## src/rtl/parity_pkg.sv

```systemverilog
// Shared definitions for the parity framing block: FSM state encoding,
// coded-word geometry and a helper that packs a nibble with its parity bit.
package parity_pkg;

    localparam int NIB_W  = 4;
    localparam int WORD_W = 5;

    typedef enum logic [1:0] {
        IDLE  = 2'd0,
        RUN   = 2'd1,
        FLUSH = 2'd2,
        DONE  = 2'd3
    } state_e;

    // Coded word layout: nibble in the upper bits, parity in bit 0.
    function automatic logic [WORD_W-1:0] make_word(input logic [NIB_W-1:0] nib,
                                                    input logic             par);
        return {nib, par};
    endfunction

endpackage

```

## src/rtl/parity4.sv

```systemverilog
// Four-input XOR used to compute the even parity of one data nibble.
module parity4 (
    input  logic a,
    input  logic b,
    input  logic c,
    input  logic d,
    output logic e
);

    assign e = a ^ b ^ c ^ d;

endmodule

```

## src/rtl/parity_frame_ctrl.sv

```systemverilog
// Frames FRAME_LEN nibbles into 5-bit parity-coded words through a one-deep
// output register, then reports the XOR of all word parities of the frame.
module parity_frame_ctrl
    import parity_pkg::*;
#(
    parameter int FRAME_LEN = 4,
    parameter int ODD       = 0
) (
    input  logic              clk,
    input  logic              rst,
    input  logic              start,
    input  logic              in_valid,
    input  logic [NIB_W-1:0]  in_data,
    output logic              in_ready,
    output logic              out_valid,
    output logic [WORD_W-1:0] out_data,
    input  logic              out_ready,
    output logic              busy,
    output logic              frame_done,
    output logic              frame_parity
);

    localparam logic [3:0] LEN_C = 4'(FRAME_LEN);
    localparam logic       ODD_C = 1'(ODD);

    state_e              state_q;
    logic [3:0]          cnt_q;
    logic [3:0]          cnt_d;
    logic                acc_q;
    logic                out_valid_q;
    logic [WORD_W-1:0]   out_data_q;
    logic                frame_done_q;
    logic                frame_parity_q;

    logic                nib_par;
    logic                word_par;
    logic                accept;
    logic                pop;

    parity4 u_parity4 (
        .a (in_data[3]),
        .b (in_data[2]),
        .c (in_data[1]),
        .d (in_data[0]),
        .e (nib_par)
    );

    assign word_par = nib_par ^ ODD_C;
    assign cnt_d    = cnt_q + 4'd1;

    // Input is only taken in RUN and only when the output slot is free or draining now.
    assign in_ready = (state_q == RUN) & (~out_valid_q | out_ready);
    assign accept   = in_valid & in_ready;
    assign pop      = out_valid_q & out_ready;

    // Output register: load on accept (even while popping), clear on a bare pop, else hold.
    always_ff @(posedge clk or posedge rst) begin
        if (rst) begin
            out_valid_q <= 1'b0;
            out_data_q  <= '0;
        end else if (accept) begin
            out_valid_q <= 1'b1;
            out_data_q  <= make_word(in_data, word_par);
        end else if (pop) begin
            out_valid_q <= 1'b0;
        end
    end

    // Frame sequencer: counts accepts, accumulates parity, waits for the output to drain.
    always_ff @(posedge clk or posedge rst) begin
        if (rst) begin
            state_q        <= IDLE;
            cnt_q          <= 4'd0;
            acc_q          <= 1'b0;
            frame_done_q   <= 1'b0;
            frame_parity_q <= 1'b0;
        end else begin
            frame_done_q <= 1'b0;
            case (state_q)
                IDLE: begin
                    if (start) begin
                        state_q <= RUN;
                        cnt_q   <= 4'd0;
                        acc_q   <= 1'b0;
                    end
                end
                RUN: begin
                    if (accept) begin
                        cnt_q <= cnt_d;
                        acc_q <= acc_q ^ word_par;
                        if (cnt_d == LEN_C) begin
                            state_q <= FLUSH;
                        end
                    end
                end
                FLUSH: begin
                    // Leave once the last word is gone (popped now or already absent).
                    if (!out_valid_q || pop) begin
                        state_q        <= DONE;
                        frame_done_q   <= 1'b1;
                        frame_parity_q <= acc_q;
                    end
                end
                DONE: begin
                    state_q <= IDLE;
                end
                default: begin
                    state_q <= IDLE;
                end
            endcase
        end
    end

    assign out_valid    = out_valid_q;
    assign out_data     = out_data_q;
    assign busy         = (state_q != IDLE);
    assign frame_done   = frame_done_q;
    assign frame_parity = frame_parity_q;

endmodule

```

## config.mk

```make
export PLATFORM = ihp-sg13g2
export DESIGN_NAME = parity_frame_ctrl
export DESIGN_NICKNAME = d
export VERILOG_FILES = /design/src/rtl/parity_pkg.sv /design/src/rtl/parity4.sv /design/src/rtl/parity_frame_ctrl.sv
export SDC_FILE = /design/constraint.sdc
export NUM_CORES = 1
export LEC_CHECK = 0
export BUFFER_PORTS_ARGS = -buffer_cell sg13g2_buf_2
export CAP_MARGIN = 20
export CORE_AREA = 20 20 83 86
export CTS_CLUSTER_DIAMETER = 150
export DETAILED_ROUTE_END_ITERATION = 7
export DIE_AREA = 0 0 103 106
export GPL_TIMING_DRIVEN = 0
export PLACE_DENSITY = 0.54
export SYNTH_ARGS = -nofsm -noshare
export SYNTH_HDL_FRONTEND = slang
export SYNTH_SLANG_ARGS = --single-unit
```

## constraint.sdc

```tcl
create_clock -name clk -period 1.1 [get_ports clk]
set_clock_uncertainty 0.05 [all_clocks]
set_input_delay 0.055 -clock clk [delete_from_list [all_inputs] [get_ports clk]]
set_output_delay 0.055 -clock clk [all_outputs]
set_load 0.1 [all_outputs]
```

==> reports/metrics.cfg, run 1 <==
[yosys]
synthTopCellsByArea=dfrbpq_1, mux2_1, nand2_1
ys_ff_latch=15
synth_top_cell_by_area=dfrbpq_1
synth_commonest_cells=dfrbpq_1, nand2_1, mux2_1, o21ai_1
synth_most_common_cell=dfrbpq_1
synth.avg_cell_area_um2=19.4
synthesis.area_um2=1320
synth_fp_nets=77
synth_flop_cell=dfrbpq_1
synth.yosys.seq_area_share_pct=55.8
synth_cell_types=23
synth_top_area_share_pct=55.8
syn_inst=68
ys.warnings.count=1

[finish]
fin_cells=103
drive_gt1_share_pct=31.1
n_fill_cell=232
multi_input_area_um2=555
layout.nets=111
syn_to_final_growth_pct=24.7
insertedDiodeCount=0
regArea_um2=738

[die]
fp.dieH_um=106
fp-row-count=16
die_area_um2=10900
start_util_pct=34.9
die_width_um=103
tapCellCount=0
core_um2=3770
io_pins=19

[cts]
cts_htree_levels=2
clk_latency_ps=180
clock_path_buffers=2
cts_made_buffers=5
cts_tree=built
cts.sink_count=15
cts_hold_buf=0
cts.clk_slew.worst_paths_ps=50
cts_root_buf=buf_2

[setup_path]
timing.rr.start=state_q[0]$_DFFE_PP0P_
cp-start-kind=flip-flop
cp_slowest_cell=dfrbpq_2
crit_family=buffers and inverters
path_cells=buf_8 > nor2b_2 > nand3_1 > buf_4 > buf_4 > o21ai_1 > a21o_1
required_ps=1120
crit_arrival_ps=1050
path_buf_inv=3
critPathKind=reg2reg
crit_path_end_kind=flip-flop
crit_top_cell=buf_4
crit_start=state_q[0]$_DFFE_PP0P_
max_stage_delay_ps=200
crit_fanout=8

[global_route]
grt_use_total_pct=3.54
grt_pass1_vias=582
antenna_found_initial=0
gr-total-overflow=0
grt_max_degree=9
grt_pass1_wl_um=3950

[route]
drc_errors=0
routed_wl_um=2430
dr.pass1.iters=4
drt_iter0_drc=46
vias_per_cell=5.38
wl_per_cell_um=23.5
drtAntennaViolNets=0
num_vias=554

[place]
dp.cells=90
portBuffers=18
hpwl_um=1850
gp_congestion=0.477

[pwr]
power.total_mw=2.58
irDropWorstVdd_mv=7.91
power_leakage_nw=142
power_density_nw_per_um2=1570

[sta]
max_slew_margin_pct=90.3
clock.fmax_mhz=970
finalCritPeriodShare_pct=93.7
finalHoldViolCount=0
slew_viol_final=0
rsz0062_at_grt=false
fin_crit_ps=1030
setup_viol=0
drv_fanout=0
worst_pin_slew_ps=243

[run_status]
status=finished clean

[worst_hold_path]
hp-start=in_data[1]
hold_class=in2reg

[run]
maxCapViolCount=0

cells in the final DEF (no fill, tap or decap), drive strengths merged:
cell type / count
nand2: 7
xnor2: 3
inv: 4
dfrbpq: 15
o21ai: 5
or3: 1
a221oi: 1
nand2b: 4
nor3: 2
or2: 2
nand3: 3
nand3b: 2
a21oi: 1
nor2: 4
buf: 35
xor2: 1
mux2: 6
nor2b: 2
a21o: 4
and3: 1
final timing paths:
path | end | slack [ps] | depth (start not counted)
worst max register to register | cnt_q[1]$_DFFE_PP0P_ | 70 | 7
min in group asynchronous | state_q[1]$_DFFE_PP0P_ | 280 | 3
worst min register to register | out_data[0]$_DFFE_PP0P_ | 230 | 2
worst min-delay path | out_data[2]$_DFFE_PP0P_ | 30 | 2
max in group asynchronous | out_data[0]$_DFFE_PP0P_ | 420 | 4
worst max-delay path | cnt_q[1]$_DFFE_PP0P_ | 70 | 7
repair_timing:
item / CTS / global route
gates resized for setup: 5 / 1
setup buffers: 2 / 3
endpoints found under the setup margin: 7 / 5
pin swaps: 1 / 0
metal layers:
layer | track usage (%) | vias up | wire length [um]
Metal1 | - | 315 | -
Metal3 | 5.04 | 7 | 951
Metal5 | 0 | - | 0
Metal2 | 9.89 | 232 | 1450
Metal4 | 0 | 0 | 27
registers in the layout (all words and copies together) (netlist names):
signal        flops
state_q           2
frame_done        1
cnt_q             4
out_data          5
out_valid         1
acc_q             1
frame_parity      1
through the flow:
step / util [%] / cell area [um2] / hold slack, ps / setup WS, ps / setup TNS (ps)
floorplan: - / 1320 / 125 / 122 / 0
global placement: 39.4 / 1490 / 211 / 73.4 / 0
detailed placement: 40.1 / 1520 / 215 / -192 / -990
CTS: 42.7 / 1610 / 20.4 / 13.5 / 0
global route: 43.5 / 1640 / 8.60 / 9.53 / 0
finish: 43.5 / 1640 / 29.2 / 69.5 / 0
report_power, final:
group | internal, mW | switching (mW)
Sequential | 1.04 | 0.0978
Clock | 0.113 | 0.124
Combinational | 0.391 | 0.819
Total | 1.54 | 1.04
cells by family after synthesis:
kind of cell              count (synthesis)  synth area share (%)
buffers and inverters                     4                  2.34
and+or+nand+nor                          28                  20.1
DFF                                      15                  55.8
muxes                                     6                  8.26
AOI/OAI and AO/OA                        11                  9.09
xor gates and xnor gates                  4                  4.41
cell type report:
cell class | count | share of cell area (%)
Sequential cell | 15 | 45.0
Multi-Input combinational cell | 49 | 33.8
Timing Repair Buffer | 27 | 15.4
Clock buffer | 7 | 3.65
Inverter | 3 | 0.994
Buffer | 1 | 0.884
Clock inverter | 1 | 0.331
Power figures use the tool's default switching activity.
==> run 2, diff against run 1 <==
Settings changed: CORE_AREA 20 20 83 86 to 18 18 81 84, DIE_AREA 0 0 103 106 to 0 0 99 102.
==> reports/metrics.cfg, run 2 (synthesized netlist as in run 1, its figures left out) <==
[finish]
final_design_area_no_fill_um2=1610
drive_gt1_share_pct=32.3
final_common_cell=buf_2
syn_to_final_growth_pct=22.5
largest_reg_flops=5
final_cell_mix=buf_2, dfrbpq_1, nand2_1, mux2_1
insertedDiodeCount=0
layout.nets=109

[cts]
cts.clk_slew.worst_paths_ps=50
clk_latency_ps=170
cts_made_buffers=5
cts_root_buf=buf_2
cts_htree_levels=2
clock_path_buffers=2
cts_tree=built
cts.sink_count=15

[route]
drt_iter0_drc=40
drc_errors=0
routed_wl_um=2140
num_vias=531
vias_per_cell=5.36
drtAntennaViolNets=0
wl_per_cell_um=21.6
dr.pass1.iters=4

[setup_path]
path_cells=buf_8 > nor2b_2 > nand3_1 > buf_4 > buf_4 > nor3_2 > a21o_1
max_stage_delay_ps=200
crit_arrival_ps=1030
crit_fanout=8
crit_path_end_kind=flip-flop
crit_top_cell=buf_4
required_ps=1110
crit_family=simple AND/OR/NAND/NOR gates
cp-start-kind=flip-flop
path_buf_inv=3
path_depth=7
cp_slowest_cell=dfrbpq_2
critPathKind=reg2reg
r2r_cells=7

[sta]
finalHoldViolCount=0
max_slew_margin_pct=91.0
finalCritPeriodShare_pct=92.5
fin_crit_ps=1020
fin_ws_ps=82.5
clock.fmax_mhz=983
setup_viol=0
worst_pin_slew_ps=226
drv_fanout=0
slew_viol_final=0
rsz0062_at_grt=false

[global_route]
grt_pass1_wl_um=3550
grt_pass1_vias=602
grt_max_degree=9
antenna_found_initial=0
grt_use_total_pct=3.39
gr-total-overflow=0

[die]
core_um2=4010
fp-row-count=17
die_width_um=99
die_area_um2=10100
tapCellCount=0
fp.dieH_um=102
io_pins=19
start_util_pct=32.9

[place]
dp_worst_setup_slack_ps=-173
gp_congestion=0.456
hpwl_um=1740
portBuffers=18
placed_area_um2=1520

[run_status]
status=finished clean

[pwr]
irDropWorstVdd_mv=6.48
power_density_nw_per_um2=1570
power_leakage_nw=154
power.total_mw=2.54

[worst_hold_path]
holdPathStages=2
hold_class=in2reg

[run]
maxCapViolCount=0

run 2: changes by cell type in the layout (fill, tap and decap cells not counted), sizes merged:
cell  before  now
buf       35   31
run 2: where the power goes:
group	total, mW	internal [mW]	switching (mW)
registers	1.14	1.04	0.0950
clock network	0.209	0.0924	0.116
logic	1.20	0.384	0.812
run 2: metrics by stage:
| step | std cells | util, % | setup TNS, ps | hold slack [ps] |
|---|---|---|---|---|
| 6_report | 99 | 40.2 | 0 | 31.4 |
| 5_1_grt | 99 | 40.2 | 0 | 14.6 |
| 4_1_cts | 97 | 39.5 | 0 | 17.9 |
| 3_5_place_dp | 90 | 37.8 | -844 | 211 |
| 3_3_place_gp | 86 | 37.1 | 0 | 211 |
| 2_1_floorplan | 68 | - | 0 | 125 |
run 2: worst reg2reg max path: cells and delay by family (launching register included):
kind,cells,stage delay [ps]
compound gates,1,80
buf+inv,3,270
flops,1,200
simple gates,3,300
run 2: per-layer routing:
layer / up-vias / wire [um] / GRT usage (%)
Metal1: 308 / - / -
Metal2: 221 / 1270 / 8.32
Metal3: 2 / 858 / 5.50
Metal4: 0 / 13 / 0
Metal5: - / 0 / 0
run 2: worst paths after layout:
path,startpoint,end,slack [ps]
min in group asynchronous,rst,state_q[0]$_DFFE_PP0P_,260
max in group asynchronous,rst,out_valid$_DFFE_PP0P_,450
max reg2reg,state_q[0]$_DFFE_PP0P_,cnt_q[2]$_DFFE_PP0P_,80
min reg2reg,out_data[0]$_DFFE_PP0P_,out_data[0]$_DFFE_PP0P_,230
min,in_data[2],out_data[3]$_DFFE_PP0P_,30
max,state_q[0]$_DFFE_PP0P_,cnt_q[2]$_DFFE_PP0P_,80
run 2: layout make-up:
cell class,count,area [um2]
Fill cell,271,2400
Buffer,1,14.5
Clock inverter,1,5.44
Clock buffer,5,45.4
Multi-Input combinational cell,49,555
Sequential cell,15,738
Timing Repair Buffer,25,238
Inverter,3,16.3
run 2: what timing repair did:
item / in CTS / in global routing
hold buffers: 0 / 0
setup endpoints to repair: 7 / 5
resized for setup: 3 / 3
pin swaps: 1 / 1
setup buffers: 1 / 2
==> run 3, diff against run 2 <==
Settings changed: CELL_PAD_IN_SITES_DETAIL_PLACEMENT set to 1, CELL_PAD_IN_SITES_GLOBAL_PLACEMENT set to 1, PLACE_DENSITY 0.54 to 0.64.
==> reports/metrics.cfg, run 3 (synthesized netlist as in run 1, its figures left out) <==
[run_status]
status=finished clean

[sta]
worst_pin_slew_ps=237
setup_viol=0
drv_fanout=0
max_slew_margin_pct=90.5
rsz0062_at_grt=false
clock.fmax_mhz=951
finalCritPeriodShare_pct=95.6
slew_viol_final=0
fin_crit_ps=1050
finalHoldViolCount=0

[cts]
cts.clk_slew.worst_paths_ps=50
clock_path_buffers=2
clk_latency_ps=180
cts.sink_count=15
cts_htree_levels=2
cts_hold_buf=0
cts_root_buf=buf_2
cts_tree=built
cts_made_buffers=5

[die]
die_area_um2=10100
fp-row-count=17
tapCellCount=0
fp.dieH_um=102
io_pins=19
core_um2=4010
die_width_um=99
start_util_pct=32.9

[setup_path]
crit_top_cell=buf_4
max_stage_delay_ps=210
crit_path_end_kind=flip-flop
rrSetupSlack_ps=50
cp-start-kind=flip-flop
crit_fanout=8
r2r_end=cnt_q[1]$_DFFE_PP0P_
timing.rr.start=state_q[0]$_DFFE_PP0P_
path_cells=buf_8 > nor2b_2 > nand3_1 > buf_4 > buf_4 > o21ai_1 > a21o_1
critPathKind=reg2reg
cp_slowest_cell=dfrbpq_1
required_ps=1130
r2r_cells=7
crit_arrival_ps=1080
path_buf_inv=3
crit_family=buffers and inverters

[place]
placed_area_um2=1520
hpwl_um=1800
gp_congestion=0.436
portBuffers=18

[route]
drtAntennaViolNets=0
wl_per_cell_um=23.8
drc_errors=0
num_vias=558
routed_wl_um=2410
vias_per_cell=5.52
drt_iter0_drc=36
dr.pass1.iters=4

[global_route]
grt_pass1_wl_um=3770
grt_max_degree=9
grt_use_total_pct=3.74
antenna_found_initial=0
gr-total-overflow=0
grt_pass1_vias=605

[finish]
final_common_cell=buf_2
drive_gt1_share_pct=30.7
insertedDiodeCount=0
largest_reg_flops=5
final_design_area_no_fill_um2=1630
layout.nets=109
final_cell_mix=buf_2, dfrbpq_1, nand2_1, buf_1, mux2_1
syn_to_final_growth_pct=23.4

[worst_hold_path]
holdPathStages=2
hp-start=in_data[3]
hold_path_end=out_data[4]$_DFFE_PP0P_
hold_class=in2reg

[pwr]
p_switching_mw=1.04
power_leakage_nw=149
swShare_pct=40.4
irDropWorstVdd_mv=6.50
p_comb_share_pct=46.5
internal_power_mw=1.53
power.total_mw=2.57
pwr-share-seq_pct=44.1
clockPowerShare_pct=9.5
power_density_nw_per_um2=1580

[run]
maxCapViolCount=0

==> run 3: changes by cell type in the layout (fill, tap and decap cells not counted) <==
cell      change
dfrbpq_1      +1
dfrbpq_2      -1
buf_1         +2
==> run 3: repair_timing <==
item,CTS,global route
gates resized for setup,3,2
setup buffers,2,1
endpoints found under the setup margin,7,3
pin swaps,1,1
==> run 3: layout make-up <==
| type | count | area [um2] |
|---|---|---|
| Buffer | 1 | 14.5 |
| Clock buffer | 7 | 59.9 |
| Clock inverter | 1 | 5.44 |
| Fill cell | 282 | 2380 |
| Inverter | 3 | 16.3 |
| Multi-Input combinational cell | 49 | 555 |
| Sequential cell | 15 | 737 |
| Timing Repair Buffer | 25 | 238 |
==> run 3: worst max path at each step <==
stage / start / endpoint / slack (ps) / cells past startpoint
after global placement: state_q[0]$_DFFE_PP0P_ / cnt_q[1]$_DFFE_PP0P_ / 90 / 5
after detailed placement: state_q[0]$_DFFE_PP0P_ / cnt_q[1]$_DFFE_PP0P_ / -190 / 7
after floorplan: out_valid$_DFFE_PP0P_ / state_q[0]$_DFFE_PP0P_ / 120 / 4
after CTS: state_q[0]$_DFFE_PP0P_ / cnt_q[1]$_DFFE_PP0P_ / 3 / 7
final: state_q[0]$_DFFE_PP0P_ / cnt_q[1]$_DFFE_PP0P_ / 50 / 7
after global routing: state_q[0]$_DFFE_PP0P_ / cnt_q[1]$_DFFE_PP0P_ / 1 / 7
==> run 3: stage by stage <==
step | worst slack (ps) | util [%] | std cells | hold slack [ps] | setup TNS, ps
floorplan | 122 | - | 68 | 125 | 0
global placement | 90.3 | 37.1 | 86 | 211 | 0
detailed placement | -191 | 37.8 | 90 | 214 | -876
CTS | 3.32 | 40.0 | 100 | 16.2 | 0
global route | 1.34 | 40.5 | 101 | 3.79 | 0
finish | 48.5 | 40.5 | 101 | 24.2 | 0
==> run 3: routing by layer <==
layer	GRT usage, %	vias up	wire length, um
Metal4	0	0	40
Metal3	6.02	6	980
Metal1	-	308	-
Metal2	9.26	244	1380
Metal5	0	-	0
==> run 3: worst register-to-register path, delay by kind of cell (launching register included) <==
family                 cells  stage delay [ps]
AOI/OAI and AO/OA          2              190
buffers and inverters      3              290
DFF                        1              210
and+or+nand+nor            2              210
==> run 3: power by group through the flow <==
stage	Combinational, mW	Sequential, mW	Clock, mW
6_report	1.19	1.13	0.243
4_1_cts	1.18	1.13	0.256
3_3_place_gp	1.11	1.15	0
3_5_place_dp	1.15	1.14	0
5_1_grt	1.27	1.16	0.275
2_1_floorplan	0.502	1.56	0
